<file path="config.mk">
export PLATFORM = asap7
export DESIGN_NAME = arb4_rr_ctrl_flat
export DESIGN_NICKNAME = d
export VERILOG_FILES = /design/src/rtl/arb4_rr_ctrl_if.sv /design/src/rtl/arb4_rr_ctrl.sv /design/src/flat_wrapper.sv
export SDC_FILE = /design/constraint.sdc
export NUM_CORES = 1
export LEC_CHECK = 0
export BUFFER_PORTS_ARGS = -buffer_cell BUFx2_ASAP7_75t_R
export CAP_MARGIN = 20
export CORE_MARGIN = 0.5
export CORE_UTILIZATION = 55
export CORNER = BC
export CTS_CLUSTER_SIZE = 20
export DETAILED_ROUTE_END_ITERATION = 16
export HOLD_SLACK_MARGIN = 6.0
export PLACE_DENSITY_LB_ADDON = 0.05
export SYNTH_ARGS = -nofsm -noshare
export SYNTH_HDL_FRONTEND = slang
export SYNTH_SLANG_ARGS = --single-unit
</file>
<file path="constraint.sdc">
# times in ps, capacitances in fF
create_clock -name CLK -period 210 [get_ports CLK]
set_input_delay 10.5 -clock CLK [delete_from_list [all_inputs] [get_ports CLK]]
set_output_delay 10.5 -clock CLK [all_outputs]
set_load 2 [all_outputs]
</file>
<file path="src/rtl/arb4_rr_ctrl_if.sv">
// Request/grant bundle between the requesting units and the round-robin arbiter.
// The requester side uses the master modport and the arbiter uses the slave modport.
interface arb4_rr_ctrl_if;
  logic [3:0] REQ;
  logic [3:0] GNT;
  logic [1:0] GNT_IDX;
  logic       BUSY;
  logic       TIMEOUT;

  modport master (
    output REQ,
    input  GNT,
    input  GNT_IDX,
    input  BUSY,
    input  TIMEOUT
  );

  modport slave (
    input  REQ,
    output GNT,
    output GNT_IDX,
    output BUSY,
    output TIMEOUT
  );
endinterface

</file>
<file path="src/rtl/arb4_rr_ctrl.sv">
// Four-way round-robin arbiter with a registered one-hot grant and an optional hold limit.
// Every grant is followed by at least one idle cycle before the next grant is issued.
module arb4_rr_ctrl #(
  parameter int MAX_HOLD = 8,
  parameter int CNT_W    = 4
) (
  input  logic          CLK,
  input  logic          RST_N,
  arb4_rr_ctrl_if.slave bus
);

  typedef enum logic {IDLE, GRANT} state_t;

  // Counter value seen on the edge where the hold limit fires; unused when MAX_HOLD is 0.
  localparam logic [CNT_W-1:0] HOLD_LAST = (MAX_HOLD == 0) ? '0 : CNT_W'(MAX_HOLD - 1);

  state_t           state, state_nxt;
  logic [1:0]       ptr, ptr_nxt;
  logic [1:0]       idx, idx_nxt;
  logic [CNT_W-1:0] hcnt, hcnt_nxt;
  logic             timeout, timeout_nxt;
  logic [3:0]       gnt, gnt_nxt;
  logic [1:0]       pick;
  logic             pick_vld;
  logic             hold_hit;

  function automatic logic [3:0] decode2(input logic [1:0] sel);
    return 4'b0001 << sel;
  endfunction

  // Descending scan so the requester closest to the pointer is assigned last and wins.
  always_comb begin
    pick     = '0;
    pick_vld = 1'b0;
    for (int k = 3; k >= 0; k--) begin
      if (bus.REQ[ptr + 2'(k)]) begin
        pick     = ptr + 2'(k);
        pick_vld = 1'b1;
      end
    end
  end

  assign hold_hit = (MAX_HOLD != 0) && (hcnt == HOLD_LAST);

  always_comb begin
    state_nxt   = state;
    ptr_nxt     = ptr;
    idx_nxt     = idx;
    hcnt_nxt    = hcnt;
    timeout_nxt = 1'b0;
    case (state)
      IDLE: begin
        if (pick_vld) begin
          idx_nxt   = pick;
          hcnt_nxt  = '0;
          state_nxt = GRANT;
        end
      end
      GRANT: begin
        // A dropped request takes precedence, so a coincident hold limit raises no TIMEOUT.
        if (!bus.REQ[idx]) begin
          state_nxt = IDLE;
          ptr_nxt   = idx + 2'd1;
        end else if (hold_hit) begin
          state_nxt   = IDLE;
          ptr_nxt     = idx + 2'd1;
          timeout_nxt = 1'b1;
        end else begin
          hcnt_nxt = hcnt + CNT_W'(1);
        end
      end
      default: state_nxt = IDLE;
    endcase
    gnt_nxt = (state_nxt == GRANT) ? decode2(idx_nxt) : 4'b0000;
  end

  always_ff @(posedge CLK or negedge RST_N) begin
    if (!RST_N) begin
      state   <= IDLE;
      ptr     <= '0;
      idx     <= '0;
      hcnt    <= '0;
      timeout <= 1'b0;
      gnt     <= '0;
    end else begin
      state   <= state_nxt;
      ptr     <= ptr_nxt;
      idx     <= idx_nxt;
      hcnt    <= hcnt_nxt;
      timeout <= timeout_nxt;
      gnt     <= gnt_nxt;
    end
  end

  assign bus.GNT     = gnt;
  assign bus.GNT_IDX = idx;
  assign bus.BUSY    = (state == GRANT);
  assign bus.TIMEOUT = timeout;

endmodule

</file>
<file path="src/flat_wrapper.sv">
// flat-port wrapper written by rule: the top's interface ports become plain ports
module arb4_rr_ctrl_flat 
#(
  parameter int MAX_HOLD = 8,
  parameter int CNT_W    = 4
)
  (CLK, RST_N, bus_REQ, bus_GNT, bus_GNT_IDX, bus_BUSY, bus_TIMEOUT);
  arb4_rr_ctrl_if bus_i ();
  input  logic CLK;
  input  logic RST_N;
  input wire logic [$bits(bus_i.REQ)-1:0] bus_REQ;
  output wire logic [$bits(bus_i.GNT)-1:0] bus_GNT;
  output wire logic [$bits(bus_i.GNT_IDX)-1:0] bus_GNT_IDX;
  output wire logic [$bits(bus_i.BUSY)-1:0] bus_BUSY;
  output wire logic [$bits(bus_i.TIMEOUT)-1:0] bus_TIMEOUT;
  assign bus_i.REQ = bus_REQ;
  assign bus_GNT = bus_i.GNT;
  assign bus_GNT_IDX = bus_i.GNT_IDX;
  assign bus_BUSY = bus_i.BUSY;
  assign bus_TIMEOUT = bus_i.TIMEOUT;
  arb4_rr_ctrl #(.MAX_HOLD(MAX_HOLD), .CNT_W(CNT_W)) u_core (.CLK(CLK), .RST_N(RST_N), .bus(bus_i));
endmodule
</file>
<file path="asap7_excerpts/config.mk">
# Excerpt of asap7/config.mk
# A value set with ?= is a default, which the design's own settings replace.
export DONT_USE_CELLS          = *x1p*_ASAP7* *xp*_ASAP7*
export DONT_USE_CELLS          += SDF* ICG*
export IO_PLACER_H             ?= M4
export IO_PLACER_V             ?= M5
export MIN_ROUTING_LAYER       ?= M2
export MIN_CLK_ROUTING_LAYER   ?= M4
export MAX_ROUTING_LAYER       ?= M7
</file>
<file path="asap7_excerpts/tech.lef">
# Excerpt of asap7/lef/asap7_tech_1x_201209.lef
LAYER M1
  TYPE ROUTING ;
  DIRECTION VERTICAL ;
  PITCH 0.036 ;
  WIDTH 0.018 ;
END M1
LAYER M2
  TYPE ROUTING ;
  DIRECTION HORIZONTAL ;
  WIDTH 0.018 ;
  PITCH 0.045 0.036 ;
END M2
LAYER M3
  TYPE ROUTING ;
  DIRECTION VERTICAL ;
  PITCH 0.036 ;
  WIDTH 0.018 ;
END M3
LAYER M4
  TYPE ROUTING ;
  DIRECTION HORIZONTAL ;
  PITCH 0.048 ;
  WIDTH 0.024 ;
END M4
LAYER M5
  TYPE ROUTING ;
  DIRECTION VERTICAL ;
  PITCH 0.048 ;
  WIDTH 0.024 ;
END M5
LAYER M6
  TYPE ROUTING ;
  DIRECTION HORIZONTAL ;
  PITCH 0.064 ;
  WIDTH 0.032 ;
END M6
LAYER M7
  TYPE ROUTING ;
  DIRECTION VERTICAL ;
  PITCH 0.064 ;
  WIDTH 0.032 ;
  TYPE ROUTING ;
  DIRECTION VERTICAL ;
END M7
# Excerpt of asap7/lef/asap7sc7p5t_28_R_1x_220121a.lef
SITE asap7sc7p5t
  CLASS CORE ;
  SIZE 0.054 BY 0.270 ;
END asap7sc7p5t
</file>
<file path="asap7_excerpts/setRC.tcl">
# Excerpt of asap7/setRC.tcl
# kohm/um and fF/um, for estimates until the routed wires are extracted.
set_layer_rc -layer M2 -resistance 4.62311E-02 -capacitance 1.84542E-01
set_layer_rc -layer M3 -resistance 3.63251E-02 -capacitance 1.53955E-01
set_layer_rc -layer M4 -resistance 2.03083E-02 -capacitance 1.89434E-01
set_layer_rc -layer M5 -resistance 1.93005E-02 -capacitance 1.71593E-01
set_layer_rc -layer M6 -resistance 1.18619E-02 -capacitance 1.76146E-01
set_layer_rc -layer M7 -resistance 1.25311E-02 -capacitance 1.47030E-01
set_wire_rc -signal -resistance 3.23151E-02 -capacitance 1.73323E-01
set_wire_rc -clock -resistance 5.13971E-02 -capacitance 1.44549E-01
</file>
<file path="asap7_excerpts/cells.lib">
/* An excerpt, not the whole library; the values are those that the flow read. Cells: for some kinds
   of gate, the type with the most instances after synthesis of run 1. Some cells of the worst setup
   path after synthesis of run 1 are included. Some of that path's arcs have their delay table, with
   only the index points near the path's slews and loads. Of an arc's conditions, only those that
   set its delay on the path are kept. Units and nominal conditions, the same in each file, are
   given once. Other cells, attributes and tables are omitted. */
/* asap7/lib/NLDM/asap7sc7p5t_AO_RVT_FF_nldm_211120.lib.gz */
library (asap7sc7p5t_AO_RVT_FF_nldm_211120) {
  delay_model : table_lookup;
  capacitive_load_unit (1,ff);
  leakage_power_unit : "1pW";
  time_unit : "1ps";
  voltage_unit : "1V";
  nom_temperature : 0;
  nom_voltage : 0.77;
  operating_conditions (PVT_0P77V_0C) {
    process : 1;
    temperature : 0;
    voltage : 0.77;
  }
  lu_table_template (delay_template_7x7_x1) {
    variable_1 : input_net_transition;
    variable_2 : total_output_net_capacitance;
  }
  cell (AOI211x1_ASAP7_75t_R) {
    area : 0.17496;
    pin (Y) {
      direction : output;
      function : "(!A1 * !B * !C) + (!A2 * !B * !C)";
      max_capacitance : 46.08;
      timing () {
        related_pin : "C";
        timing_sense : negative_unate;
        timing_type : combinational;
        when : "(!A1 * A2 * !B)";
        cell_rise (delay_template_7x7_x1) {
          index_1 ("10, 20, 40");
          index_2 ("0.72, 1.44");
          values ( \
            "9.93695, 12.7942", \
            "12.3936, 15.6823", \
            "15.6179, 19.7792" \
          );
        }
      }
    }
    pin (A1) {
      direction : input;
      capacitance : 0.91577;
    }
    pin (A2) {
      direction : input;
      capacitance : 0.997;
    }
    pin (B) {
      direction : input;
      capacitance : 0.975073;
    }
    pin (C) {
      direction : input;
      capacitance : 1.05968;
    }
  }
}
/* asap7/lib/NLDM/asap7sc7p5t_INVBUF_RVT_FF_nldm_220122.lib.gz */
library (asap7sc7p5t_INVBUF_RVT_FF_nldm_211120) {
  lu_table_template (delay_template_7x7_x1) {
    variable_1 : input_net_transition;
    variable_2 : total_output_net_capacitance;
  }
  cell (BUFx6f_ASAP7_75t_R) {
    area : 0.1458;
    pin (Y) {
      direction : output;
      function : "A";
      max_capacitance : 184.32;
      timing () {
        related_pin : "A";
        timing_sense : positive_unate;
        timing_type : combinational;
        cell_fall (delay_template_7x7_x1) {
          index_1 ("5, 10, 20");
          index_2 ("5.76, 11.52");
          values ( \
            "13.293, 16.0337", \
            "14.9841, 17.745", \
            "18.0847, 20.795" \
          );
        }
      }
    }
    pin (A) {
      direction : input;
      capacitance : 1.33316;
    }
  }
  cell (INVx1_ASAP7_75t_R) {
    area : 0.04374;
    leakage_power () {
      value : 32.6162;
    }
    pin (Y) {
      direction : output;
      function : "!A";
      max_capacitance : 46.08;
    }
    pin (A) {
      direction : input;
      capacitance : 0.683716;
    }
  }
}
/* asap7/lib/NLDM/asap7sc7p5t_OA_RVT_FF_nldm_211120.lib.gz */
library (asap7sc7p5t_OA_RVT_FF_nldm_211120) {
  lu_table_template (delay_template_7x7_x1) {
    variable_1 : input_net_transition;
    variable_2 : total_output_net_capacitance;
  }
  cell (OA211x2_ASAP7_75t_R) {
    area : 0.11664;
    pin (Y) {
      direction : output;
      function : "(A1 * B * C) + (A2 * B * C)";
      max_capacitance : 92.16;
      timing () {
        related_pin : "C";
        timing_sense : positive_unate;
        timing_type : combinational;
        when : "(A1 * A2 * B)";
        cell_fall (delay_template_7x7_x1) {
          index_1 ("40, 80");
          index_2 ("1.44, 2.88");
          values ( \
            "39.046, 41.9706", \
            "51.105, 54.2167" \
          );
        }
      }
    }
    pin (A1) {
      direction : input;
      capacitance : 0.541166;
    }
    pin (A2) {
      direction : input;
      capacitance : 0.570419;
    }
    pin (B) {
      direction : input;
      capacitance : 0.437017;
    }
    pin (C) {
      direction : input;
      capacitance : 0.447261;
    }
  }
  cell (OA22x2_ASAP7_75t_R) {
    area : 0.1458;
    pin (Y) {
      direction : output;
      function : "(A1 * B1) + (A1 * B2) + (A2 * B1) + (A2 * B2)";
      max_capacitance : 92.16;
      timing () {
        related_pin : "B1";
        timing_sense : positive_unate;
        timing_type : combinational;
        when : "(A1 * A2 * !B2)";
        cell_fall (delay_template_7x7_x1) {
          index_1 ("5, 10");
          index_2 ("1.44, 2.88");
          values ( \
            "18.8804, 21.3939", \
            "20.0223, 22.5386" \
          );
        }
      }
    }
    pin (A1) {
      direction : input;
      capacitance : 0.610814;
    }
    pin (A2) {
      direction : input;
      capacitance : 0.649591;
    }
    pin (B1) {
      direction : input;
      capacitance : 0.563203;
    }
    pin (B2) {
      direction : input;
      capacitance : 0.618206;
    }
  }
}
/* asap7/lib/NLDM/asap7sc7p5t_SIMPLE_RVT_FF_nldm_211120.lib.gz */
library (asap7sc7p5t_SIMPLE_RVT_FF_nldm_250407) {
  lu_table_template (delay_template_7x7) {
    variable_1 : input_net_transition;
    variable_2 : total_output_net_capacitance;
  }
  cell (NAND2x1_ASAP7_75t_R) {
    area : 0.08748;
    cell_leakage_power : 73.0228;
    leakage_power () {
      value : 73.0228;
    }
    pin (Y) {
      direction : output;
      function : "(!A) + (!B)";
      max_capacitance : 46.08;
    }
    pin (A) {
      direction : input;
      capacitance : 1.07898;
    }
    pin (B) {
      direction : input;
      capacitance : 1.08055;
    }
  }
  cell (OR4x1_ASAP7_75t_R) {
    area : 0.10206;
    pin (Y) {
      direction : output;
      function : "(A) + (B) + (C) + (D)";
      max_capacitance : 46.08;
      timing () {
        related_pin : "C";
        timing_sense : positive_unate;
        timing_type : combinational;
        cell_fall (delay_template_7x7) {
          index_1 ("10, 20, 40");
          index_2 ("0.72, 1.44");
          values ( \
            "25.9044, 28.7735", \
            "27.6714, 30.5369", \
            "30.6466, 33.6204" \
          );
        }
      }
    }
    pin (A) {
      direction : input;
      capacitance : 0.65693;
    }
    pin (B) {
      direction : input;
      capacitance : 0.613645;
    }
    pin (C) {
      direction : input;
      capacitance : 0.612334;
    }
    pin (D) {
      direction : input;
      capacitance : 0.630443;
    }
  }
}
/* asap7/lib/NLDM/asap7sc7p5t_SEQ_RVT_FF_nldm_220123.lib */
library (asap7sc7p5t_SEQ_RVT_FF_nldm_220123) {
  lu_table_template (delay_template_7x7) {
    variable_1 : input_net_transition;
    variable_2 : total_output_net_capacitance;
  }
  cell (DFFASRHQNx1_ASAP7_75t_R) {
    area : 0.37908;
    leakage_power () {
      value : 190.671;
    }
    pin (QN) {
      direction : output;
      function : "IQN";
      max_capacitance : 46.08;
      timing () {
        related_pin : "CLK";
        timing_sense : non_unate;
        timing_type : rising_edge;
        cell_fall (delay_template_7x7) {
          index_1 ("5, 10, 20");
          index_2 ("5.76, 11.52");
          values ( \
            "56.3899, 71.9257", \
            "57.9249, 73.4601", \
            "60.73, 76.2625" \
          );
        }
      }
    }
    pin (CLK) {
      direction : input;
      capacitance : 0.503152;
    }
    pin (D) {
      direction : input;
      capacitance : 0.623429;
    }
    pin (RESETN) {
      direction : input;
      capacitance : 0.802909;
    }
    pin (SETN) {
      direction : input;
      capacitance : 1.16446;
    }
    ff (IQN,IQNN) {
      clear : "!SETN";
      clocked_on : "CLK";
      next_state : "!D";
      preset : "!RESETN";
    }
  }
}
</file>
; ---- Yosys cells after proc, flatten, opt, wreduce, memory -nomap -nowiden
; Index checks and enable logic that the tools add are counted.
[classes]
addsub = 5
n_reduce_logical = 2
n_mux = 34
shifts = 1
bitwise_logic = 1
n_eq_ne = 5
n_lt_le_gt_ge = 5
[ops]
columns = op, n
row1 = 2-to-1 mux 2 bit, 8
row2 = 2-to-1 mux 4 bit, 4
row3 = < comparator 2 x 3 -> 1 bit (second input constant), 5
row4 = 2-to-1 mux 1 bit, 15
row5 = binary-select mux 1 bit (select 2 bit), 5
row6 = one-hot mux 4 bit (2 select lines), 1
row7 = adder 2 x 1 -> 2 bit (second input constant), 2
row8 = adder 2 bit (second input constant), 2
row9 = adder 4 x 1 -> 4 bit (second input constant), 1
row10 = == test 4 x 3 -> 1 bit (second input constant), 1
row11 = != test 2 x 1 -> 1 bit (second input constant), 2
row12 = != test 2 bit (second input constant), 2
row13 = left shift 1 x 2 -> 4 bit (first input constant), 1
row14 = AND reduction 3 bit, 1
row15 = one-hot mux 1 bit (2 select lines), 1
row16 = AND reduction 2 bit, 1
row17 = NOT 1 bit, 1
[word_totals]
ff_bits = 14
word_cells = 59
input_bits = 6

; ---- Depth between registers and ports, before layout
; Gate-level depths: netlist of run 1.
[depth]
depth_word = 11
depth_mapped = 6
ltp_nobuf = 5

; ---- Least setup slack after synthesis of run 1
; Ideal clock, no wire load.
[synth_timing]
path_type = register to register
start = register u_core.idx[0] (netlist: u_core.bus.GNT_IDX[0])
end = register u_core.gnt[2] (netlist: u_core.bus.GNT[2])
path_slack_ps = 18.7
arrival_time_ps = 175.9
stages_incl_launch_ff = 6
synth_period_minus_slack_ps = 191.3
setup_time_ps = 15.4
n_path_buf = 1
t_required_ps = 194.6
path_cell_list = DFFASRHQNx1 -> OA211x2 -> OR4x1 -> BUFx6f -> OA22x2 -> AOI211x1
[synth_between]
elab_chain_cells = 5
elab_cells_between_ends = 8
[synth_lines]
columns = element, line
row1 = start: declaration, arb4_rr_ctrl.sv:19  ; logic [1:0] idx, idx_nxt;
row2 = start signal: assignment, arb4_rr_ctrl.sv:88  ; idx <= idx_nxt;
row3 = binary-select mux 1 bit (select 2 bit), arb4_rr_ctrl.sv:61  ; if (!bus.REQ[idx]) begin
row4 = 2-to-1 mux 1 bit (not written as such), arb4_rr_ctrl.sv:61
row5 = 2-to-1 mux 1 bit, arb4_rr_ctrl.sv:61
row6 = one-hot mux 1 bit (2 select lines), arb4_rr_ctrl.sv:51  ; case (state)
row7 = 2-to-1 mux 4 bit (*), arb4_rr_ctrl.sv:74  ; gnt_nxt = (state_nxt == GRANT) ? decode2(idx_nxt) : 4'b0000;
row8 = named net u_core.gnt_nxt[2], arb4_rr_ctrl.sv:22  ; logic [3:0] gnt, gnt_nxt;
row9 = end signal: assignment, arb4_rr_ctrl.sv:91  ; gnt <= gnt_nxt;
row10 = end: declaration, arb4_rr_ctrl.sv:22
; Mark *: on every way through the listed nets, which the timed path passes. The rest lies on a longest branch. The select of a mux whose other input is x is not followed.
; A chain may end at the register's enable or synchronous reset.

; ---- Worst setup path in the final report of run 1
[layout_timing]
start = register u_core.idx[0] (netlist: u_core.bus.GNT_IDX[0])
end = register u_core.hcnt[0]
[layout_between]
elab_chain_cells = 4
[layout_lines]
columns = element, line
row1 = binary-select mux 1 bit (select 2 bit), arb4_rr_ctrl.sv:61
row2 = 2-to-1 mux 1 bit (not written as such), arb4_rr_ctrl.sv:61
row3 = != test 2 bit (no source line), -
row4 = AND reduction 3 bit (no source line), -
row5 = end signal: assignment, arb4_rr_ctrl.sv:89  ; hcnt <= hcnt_nxt;
row6 = end: declaration, arb4_rr_ctrl.sv:20  ; logic [CNT_W-1:0] hcnt, hcnt_nxt;
; Every way passes these cells. The select of a mux whose other input is x is not followed.

; ---- The excerpt's cells in the synthesized netlist of run 1
[synth_cells_by_type]
columns = lib_cell, n, area_um2
row1 = INVx1, 19, 0.831
row2 = DFFASRHQNx1, 14, 5.307
row3 = NAND2x1, 7, 0.612
row4 = OA211x2, 5, 0.583
row5 = OR4x1, 2, 0.204
row6 = AOI211x1, 1, 0.175
row7 = BUFx6f, 1, 0.146
row8 = OA22x2, 1, 0.146
row9 = types not in the excerpt (19), 38, 4.068
row10 = all cells, 88, 12.072

; ---- Worst setup path after synthesis of run 1, arc by arc
; Ideal clock, no wire load.
[synth_launch]
path_type = register to register
launch_clock_arrival_ps = 0.0
[synth_arcs]
columns = lib_cell, arc, edges, input_transition_ps, fanout, load_cap_fF, cell_delay_ps
row1 = DFFASRHQNx1, CLK -> QN, rise -> fall, 0.0, 5, 6.79, 57.6
row2 = OA211x2, C -> Y, fall -> fall, 45.2, 3, 2.11, 42.0
row3 = OR4x1, C -> Y, fall -> fall, 13.4, 1, 1.33, 28.9
row4 = BUFx6f, A -> Y, fall -> fall, 13.5, 8, 6.87, 16.6
row5 = OA22x2, B1 -> Y, fall -> fall, 9.4, 2, 2.16, 21.1
row6 = AOI211x1, C -> Y, fall -> rise, 10.4, 1, 0.62, 9.7
[synth_path_end]
arrival_time_ps = 175.9
t_required_ps = 194.6
path_slack_ps = 18.7

==> results.json, run 1 <==
{
  "p_int_mw": 0.321,
  "slowest_stage": "DFFASRHQNx1",
  "p_seq_share_pct": 34.1,
  "wl_um": 200,
  "rsz0062_at_grt": "false",
  "hold_class": "input port to asynchronous set/reset pin",
  "place.gp.congestion": 0.511,
  "finalWorstSetupSlack_ps": 12.2,
  "worstPathArrival_ps": 215,
  "crit_path_start": "u_core.bus.GNT_IDX[0]$_DFF_PN0_",
  "clkPwrFrac_pct": 8.8,
  "synth_area_leaders": "DFFASRHQNx1, INVx1, NAND2x1, OA211x2, AO21x1",
  "detailed_place_hpwl_um": 161,
  "switching_share_pct": 42.2,
  "yosysSeqAreaShare_pct": 44.0,
  "drive_gt1_share_pct": 35.5,
  "die-area_sq_um": 32.3,
  "worst-path-max-fanout": 8,
  "dpl_worst_slack_ps": 17.1,
  "grt_usage_pct": 9.12,
  "final.min_clock_period_ps": 198,
  "first_global_vias": 830,
  "outcome": "complete, no violations",
  "fin_skew_ps": 1.83,
  "ys_seq_elements": 14,
  "reg2reg_from": "u_core.bus.GNT_IDX[0]$_DFF_PN0_",
  "cp.required_ps": 227,
  "max_cap_viol_count": 0,
  "drt-pass1-iter-count": 2,
  "setup_viol": 0,
  "start_kind": "flop",
  "fin_crit_sh_pct": 94.2,
  "slew_headroom_pct": 84.3,
  "routedWlPerCell_um": 1.29,
  "io_pins": 14,
  "clk_latency_ps": 30,
  "ir_worst_vdd_v": 0.0124,
  "p_leak_nw": 6.76,
  "cts_setup_buffers": 0,
  "drc": 0,
  "clock_path_buffers": 2,
  "grt_first_pass_wirelength_um": 338,
  "synth-warning-count": 1,
  "fp.coreArea_sq_um": 21.3,
  "maxSlewViolCount": 0,
  "crit_path_max_incr_delay_ps": 56,
  "antenna-diode-count": 0,
  "syn_avg_cell_area_sq_um": 0.137,
  "worst_pin_slew_ps": 50.3,
  "synth_largest_area_cell": "DFFASRHQNx1",
  "io_buffers": 13,
  "post_cts_resized": 0,
  "routed_via_density": 5.63,
  "drt_iter0_markers": 10,
  "syn_to_final_growth_pct": 24.6,
  "power_frac_comb_pct": 57.1,
  "regArea_sq_um": 5.31,
  "critPathKind": "flop to flop",
  "hold_violations": 0,
  "grt_max_degree": 15,
  "nFillCells": 132,
  "mostFrequentLayoutCells": "INVx1, BUFx2, DFFASRHQNx1, TIEHIx1, NAND2x1",
  "synth_cell_type_count": 27,
  "final_nets": 129,
  "synth_cells": 88,
  "worstPathCellList": "OA211x2 -> OR4x1 -> OR2x4 -> OAI21x1",
  "setup_tns_ps": 0,
  "multi_input_area_sq_um": 5.64,
  "p_sw_mw": 0.235,
  "clock-root-buffer": "BUFx2",
  "power_density_nw_per_um2": 36900,
  "initial_core_util_pct": 56.6,
  "drtAntennaViolNets": 0,
  "cts_buffers": 3,
  "timing.fmax_ghz": 5.06,
  "grt_overflow": 0,
  "die_w_um": 5.69,
  "end_kind": "flop",
  "cts_max_level": 1,
  "reg2regPathDepth": 4,
  "fp.dieH_um": 5.69,
  "cts_sinks": 14,
  "cts.reportedPaths.clkPinSlew_ps": 17,
  "netlist_area_sq_um": 12.1,
  "cts_hold_buffers": 3,
  "row_count": 17,
  "cts_tree": "done",
  "num_vias": 873,
  "synth_top_area_share_pct": 44.0
}
## layer usage
layer	track usage (%)	share of wire, %	wire (um)
M7	0	0	0
M6	0	0	0
M5	3.12	1.5	3
M4	2.59	9.0	18
M3	18.7	50	100
M2	20.4	39	77
## stage by stage
step	power (mW)	std cells	hold slack [ps]	utilization, %	cell area, sq um
floorplan	0.453	101	-6.40	-	12.6
global placement	0.503	149	14.9	68.5	14.6
detailed placement	0.506	149	15.1	68.5	14.6
CTS	0.556	155	17.0	70.6	15.0
global route	0.575	155	18.1	70.6	15.0
finish	0.556	155	16.1	70.6	15.0
## layout make-up
cell class / count / share of cell area (%)
Sequential cell: 14 / 35.3
Tap cell: 34 / 6.59
Multi-Input combinational cell: 52 / 37.5
Tie cell: 14 / 4.07
Clock buffer: 3 / 1.45
Inverter: 20 / 6.20
Timing Repair Buffer: 18 / 8.91
## cells in the mapped netlist
master / instances
AND2x2: 2
AND3x1: 3
AO21x1: 6
AO31x2: 1
AO32x1: 3
AOI211x1: 1
BUFx6f: 1
DFFASRHQNx1: 14
INVx1: 19
INVx5: 1
MAJx2: 1
NAND2x1: 7
NOR2x1: 3
NOR3x1: 1
OA211x2: 5
OA21x2: 4
OA22x2: 1
OA31x2: 1
OAI21x1: 3
OR2x2: 3
OR2x4: 1
OR3x1: 1
OR3x2: 1
OR4x1: 2
OR5x1: 1
TIEHIx1: 1
XNOR2x2: 1
## logic make-up (layout without fill, tap and decap cells)
logic type      Yosys count  after routing  synth area share [%]
simple gates             25             25                  19.6
other cells               1             14                 0.362
flops                    14             14                  44.0
compound gates           25             25                  24.8
buf+inv                  21             41                  8.94
fa+ha+maj                 1              1                  1.09
xor+xnor                  1              1                  1.33
## flip-flops by register name, indices dropped and copies added, names as in the netlist
| signal | count |
|---|---|
| u_core.ptr | 2 |
| u_core.bus.TIMEOUT | 1 |
| u_core.bus.GNT_IDX | 2 |
| u_core.bus.GNT | 4 |
| u_core.bus.BUSY | 1 |
| u_core.hcnt | 4 |
## path summary, 6_finish.rpt
check / to / slack, ps
worst max-delay path: u_core.hcnt[0]$_DFFE_PN0P_ / 12
worst min-delay path: u_core.bus.GNT_IDX[0]$_DFF_PN0_ / 16
worst max register to register: u_core.hcnt[0]$_DFFE_PN0P_ / 12
worst min register to register: u_core.hcnt[3]$_DFFE_PN0P_ / 48
max in group asynchronous: u_core.bus.TIMEOUT$_DFF_PN0_ / 181
min in group CLK: u_core.bus.GNT_IDX[1]$_DFF_PN0_ / 25
## power by group through the flow
stage	sequential (mW)	combinational (mW)	clock (mW)
floorplan	0.194	0.260	0
global placement	0.191	0.312	0
detailed placement	0.191	0.315	0
CTS	0.189	0.317	0.0498
global route	0.192	0.332	0.0517
finish	0.190	0.318	0.0488
## critical path, delay by kind of cell (launching register included)
kind             cells  cell delay, ps
AND/OR/NAND/NOR      2              80
flip-flops           1              56
AO/OA/AOI/OAI        2              46
(Power assumes the default switching activity.)
==> inputs of run 2 (changes only) <==
--- a/config.mk
+++ b/config.mk
@@ -5,7 +5,7 @@
 export SDC_FILE = /design/constraint.sdc
 export NUM_CORES = 1
 export LEC_CHECK = 0
-export BUFFER_PORTS_ARGS = -buffer_cell BUFx2_ASAP7_75t_R
+export BUFFER_PORTS_ARGS = -buffer_cell BUFx3_ASAP7_75t_R
 export CAP_MARGIN = 20
 export CORE_MARGIN = 0.5
 export CORE_UTILIZATION = 55
==> results.json, run 2 (synthesized netlist as in run 1, its figures left out) <==
{
  "outcome": "complete, no violations",
  "crit_path_max_incr_delay_ps": 56,
  "detailed_place_hpwl_um": 165,
  "end_kind": "flop",
  "io_buffers": 13,
  "power_density_nw_per_um2": 38400,
  "clock_path_buffers": 2,
  "p_seq_share_pct": 32.0,
  "row_count": 17,
  "switching_share_pct": 40.7,
  "final.min_clock_period_ps": 198,
  "drive_gt1_share_pct": 36.1,
  "timing.fmax_ghz": 5.06,
  "rsz0062_at_grt": "false",
  "dpl_worst_slack_ps": 17.0,
  "drc": 0,
  "slowest_stage": "DFFASRHQNx1",
  "max_cap_viol_count": 0,
  "cts_sinks": 14,
  "clk_latency_ps": 31,
  "fp.coreArea_sq_um": 21.3,
  "clock-root-buffer": "BUFx2",
  "grt_max_degree": 15,
  "p_sw_mw": 0.241,
  "ir_worst_vdd_v": 0.0130,
  "power_frac_comb_pct": 55.8,
  "die_w_um": 5.69,
  "drt-pass1-iter-count": 2,
  "initial_core_util_pct": 56.6,
  "num_vias": 903,
  "final_nets": 129,
  "worst_pin_slew_ps": 50.4,
  "start_kind": "flop",
  "critPathTopFamily": "simple AND/OR/NAND/NOR gates",
  "fp.dieH_um": 5.69,
  "fin_crit_sh_pct": 94.2,
  "final_common_cell": "INVx1",
  "finalWorstSetupSlack_ps": 12.3,
  "routedWlPerCell_um": 1.32,
  "cts_tree": "done",
  "first_global_vias": 826,
  "hold_violations": 0,
  "place.gp.congestion": 0.533,
  "cts_hold_buffers": 3,
  "cts.reportedPaths.clkPinSlew_ps": 19,
  "syn_to_final_growth_pct": 27.7,
  "post_cts_resized": 0,
  "cts_setup_buffers": 0,
  "grt_first_pass_wirelength_um": 352,
  "fin_skew_ps": 2.25,
  "p_int_mw": 0.352,
  "highest_layer": "M5",
  "antenna-diode-count": 0,
  "cts_buffers": 3,
  "setup_tns_ps": 0,
  "die-area_sq_um": 32.3,
  "grt_usage_pct": 9.50,
  "critPathKind": "flop to flop",
  "setup_viol": 0,
  "cp.required_ps": 227,
  "maxSlewViolCount": 0,
  "wl_m4_um": 23,
  "wl_um": 206,
  "p_leak_nw": 7.24,
  "clkPwrFrac_pct": 12.3,
  "worstPathArrival_ps": 215,
  "nFillCells": 106,
  "hold_class": "input port to asynchronous set/reset pin",
  "drtAntennaViolNets": 0,
  "wl_m2_um": 71,
  "worstPathCellList": "OA211x2 -> OR4x1 -> OR2x4 -> OAI21x1",
  "wl_m3_um": 107,
  "mostFrequentLayoutCells": "INVx1, BUFx3, DFFASRHQNx1, TIEHIx1, NAND2x1",
  "total_power_mw": 0.593,
  "fin_area_sq_um": 15.4,
  "io_pins": 14,
  "grt_overflow": 0,
  "slew_headroom_pct": 84.2,
  "cts_max_level": 1,
  "worst-path-max-fanout": 8,
  "cp_num_buf_inv": 0,
  "routed_via_density": 5.79,
  "drt_iter0_markers": 8,
  "placed_cell_area_sq_um": 14.8,
  "utilization_pct": 72.3
}
==> run 2: cell count changes in the layout (fill, tap and decap cells not counted), sizes merged <==
cell / delta
BUF: +1
==> run 2: path summary, 6_finish.rpt <==
kind                                                 start                         endpoint  slack, ps  depth (start not counted)
max                        u_core.bus.GNT_IDX[0]$_DFF_PN0_       u_core.hcnt[0]$_DFFE_PN0P_         12                          4
min                                                  RST_N  u_core.bus.GNT_IDX[0]$_DFF_PN0_         14                          4
max reg2reg                u_core.bus.GNT_IDX[0]$_DFF_PN0_       u_core.hcnt[0]$_DFFE_PN0P_         12                          4
min reg2reg                     u_core.hcnt[3]$_DFFE_PN0P_       u_core.hcnt[3]$_DFFE_PN0P_         48                          2
max in group asynchronous                            RST_N       u_core.hcnt[0]$_DFFE_PN0P_        185                          4
min in group CLK                                bus_REQ[2]  u_core.bus.GNT_IDX[1]$_DFF_PN0_         20                          3
==> run 2: stage by stage <==
stage	hold WS [ps]	instances
2_1_floorplan	-6.40	101
3_3_place_gp	14.9	149
3_5_place_dp	14.8	149
4_1_cts	14.5	156
5_1_grt	15.1	156
6_report	13.8	156
==> run 2: routing by layer <==
metal | up-vias | global-route usage (%)
M7 | - | 0
M6 | 0 | 0
M5 | 0 | 3.12
M4 | 8 | 2.45
M3 | 56 | 19.6
M2 | 490 | 21.5
M1 | 349 | -
==> run 2: worst reg2reg max path, stage delays in order (launching register included) <==
cell and delay [ps]:
DFFASRHQNx1 56, OA211x2 41, OR4x1 46, OR2x4 35
OAI21x1 6
==> run 2: layout make-up <==
class | instances | area, sq um | share of cell area (%)
sequential | 14 | 5.31 | 34.4
multi-input combinational | 52 | 5.64 | 36.6
tap | 34 | 0.991 | 6.43
inverter | 20 | 0.933 | 6.05
tie | 14 | 0.612 | 3.97
timing repair buffer | 18 | 1.53 | 9.93
clock buffer | 4 | 0.394 | 2.55
==> run 2: power groups by stage <==
| stage | logic (mW) | clock network (mW) | registers [mW] |
|---|---|---|---|
| 2_1_floorplan | 0.260 | 0 | 0.194 |
| 3_3_place_gp | 0.323 | 0 | 0.191 |
| 3_5_place_dp | 0.326 | 0 | 0.191 |
| 4_1_cts | 0.329 | 0.0739 | 0.189 |
| 5_1_grt | 0.344 | 0.0763 | 0.192 |
| 6_report | 0.330 | 0.0727 | 0.189 |
==> inputs of run 3 (changes only) <==
--- a/config.mk
+++ b/config.mk
@@ -7,8 +7,10 @@
 export LEC_CHECK = 0
 export BUFFER_PORTS_ARGS = -buffer_cell BUFx3_ASAP7_75t_R
 export CAP_MARGIN = 20
+export CELL_PAD_IN_SITES_DETAIL_PLACEMENT = 1
+export CELL_PAD_IN_SITES_GLOBAL_PLACEMENT = 1
 export CORE_MARGIN = 0.5
-export CORE_UTILIZATION = 55
+export CORE_UTILIZATION = 44
 export CORNER = BC
 export CTS_CLUSTER_SIZE = 20
 export DETAILED_ROUTE_END_ITERATION = 16
==> results.json, run 3 (synthesized netlist as in run 1, its figures left out) <==
{
  "cts_buffers": 3,
  "cts.reportedPaths.clkPinSlew_ps": 19,
  "num_vias": 921,
  "fp.coreArea_sq_um": 26.6,
  "drt_iter0_markers": 5,
  "mostFrequentLayoutCells": "INVx1, BUFx3, DFFASRHQNx1, TIEHIx1, NAND2x1",
  "final_nets": 130,
  "first_global_vias": 878,
  "antenna-diode-count": 0,
  "fin_area_sq_um": 15.6,
  "utilization_pct": 58.7,
  "end_kind": "flop",
  "grt_overflow": 0,
  "wl_m3_um": 128,
  "setup_tns_ps": 0,
  "outcome": "complete, no violations",
  "detailed_place_hpwl_um": 185,
  "worstPathArrival_ps": 217,
  "wl_m2_um": 87,
  "timing.fmax_ghz": 5.02,
  "cp.required_ps": 227,
  "place.gp.congestion": 0.496,
  "worst_pin_slew_ps": 52.7,
  "fin_crit_sh_pct": 94.9,
  "wl_m4_um": 19,
  "ir_worst_vdd_v": 0.0150,
  "p_leak_nw": 7.30,
  "hold_class": "input port to asynchronous set/reset pin",
  "grt_util_m2_pct": 19.1,
  "die-area_sq_um": 38.9,
  "clock-root-buffer": "BUFx2",
  "fin_skew_ps": 2.42,
  "start_kind": "flop",
  "drtAntennaViolNets": 0,
  "cts_sinks": 14,
  "final_common_cell": "INVx1",
  "clk_latency_ps": 32,
  "cts_max_level": 1,
  "regArea_sq_um": 5.31,
  "maxSlewViolCount": 0,
  "multi_input_area_sq_um": 5.64,
  "cts_tree": "done",
  "grt_util_m3_pct": 18.6,
  "drt-pass1-iter-count": 2,
  "drc": 0,
  "drive_gt1_share_pct": 36.6,
  "syn_to_final_growth_pct": 29.4,
  "routed_via_density": 5.72,
  "hold_violations": 0,
  "routedWlPerCell_um": 1.48,
  "row_count": 19,
  "rsz0062_at_grt": "false",
  "worst-path-max-fanout": 8,
  "initial_core_util_pct": 45.4,
  "io_pins": 14,
  "busiest_layer": "M2",
  "setup_viol": 0,
  "fp.dieH_um": 6.24,
  "m4_usage_pct": 2.90,
  "nFillCells": 194,
  "critPathKind": "flop to flop",
  "io_buffers": 13,
  "clock_path_buffers": 2,
  "grt_max_degree": 15,
  "wl_um": 238,
  "final.min_clock_period_ps": 199,
  "r2r_setup_slack_ps": 11,
  "placed_cell_area_sq_um": 15.0,
  "cts_setup_buffers": 0,
  "grt_usage_pct": 8.74,
  "max_cap_viol_count": 0,
  "power_density_nw_per_um2": 38600,
  "die_w_um": 6.24,
  "grt_first_pass_wirelength_um": 392,
  "slew_headroom_pct": 83.5
}
==> run 3: changes by cell type in the layout (fill, tap and decap cells not counted) <==
| cell | previous run | this run |
|---|---|---|
| BUFx3 | 15 | 16 |
==> run 3: area by class of cell <==
type / count / share of cell area, %
Clock buffer: 4 / 2.52
Inverter: 20 / 5.98
Multi-Input combinational cell: 52 / 36.1
Sequential cell: 14 / 34.0
Tap cell: 38 / 7.10
Tie cell: 14 / 3.92
Timing Repair Buffer: 19 / 10.4
==> run 3: power breakdown <==
part / leakage (nW) / total, mW / switching, mW / internal [mW]
logic: 5.48 / 0.341 / 0.170 / 0.171
registers: 1.54 / 0.189 / 0.0443 / 0.145
clock network: 0.283 / 0.0733 / 0.0327 / 0.0406
total: 7.30 / 0.603 / 0.247 / 0.356
==> run 3: final timing paths <==
check,startpoint,end,cells past startpoint
max,u_core.bus.GNT_IDX[0]$_DFF_PN0_,u_core.bus.GNT[2]$_DFF_PN0_,4
min,RST_N,u_core.bus.GNT_IDX[1]$_DFF_PN0_,4
max reg2reg,u_core.bus.GNT_IDX[0]$_DFF_PN0_,u_core.bus.GNT[2]$_DFF_PN0_,4
min reg2reg,u_core.hcnt[3]$_DFFE_PN0P_,u_core.hcnt[3]$_DFFE_PN0P_,2
max in group asynchronous,RST_N,u_core.bus.GNT[3]$_DFF_PN0_,4
min in group CLK,bus_REQ[2],u_core.bus.GNT_IDX[1]$_DFF_PN0_,3
==> run 3: per-stage QoR <==
step           setup slack (ps)  hold slack, ps  instances  power (mW)
2_1_floorplan              18.7           -6.40        101       0.453
3_3_place_gp               19.5            15.1        154       0.521
3_5_place_dp               16.1            14.9        154       0.527
4_1_cts                    11.1            14.7        161       0.602
5_1_grt                    5.82            15.3        161       0.623
6_report                   10.7            14.5        161       0.603
==> run 3: worst max-delay path, cell delays in order (launching register included) <==
cell	delay (ps)
DFFASRHQNx1	56
OA211x2	40
OR4x1	47
OA22x2	29
AOI211x1	11
==> run 3: metal layers <==
| layer | vias up | share of wire (%) |
|---|---|---|
| M6 | 0 | 0 |
| M2 | 515 | 37 |
| M4 | 6 | 8.0 |
| M1 | 351 | - |
| M5 | 0 | 1.3 |
| M7 | - | 0 |
| M3 | 49 | 54 |
==> run 3: timing repair <==
item / in CTS / in global routing
gates resized for setup: 0 / 0
endpoints found under the hold margin: 14 / 0
hold buffers: 3 / 0
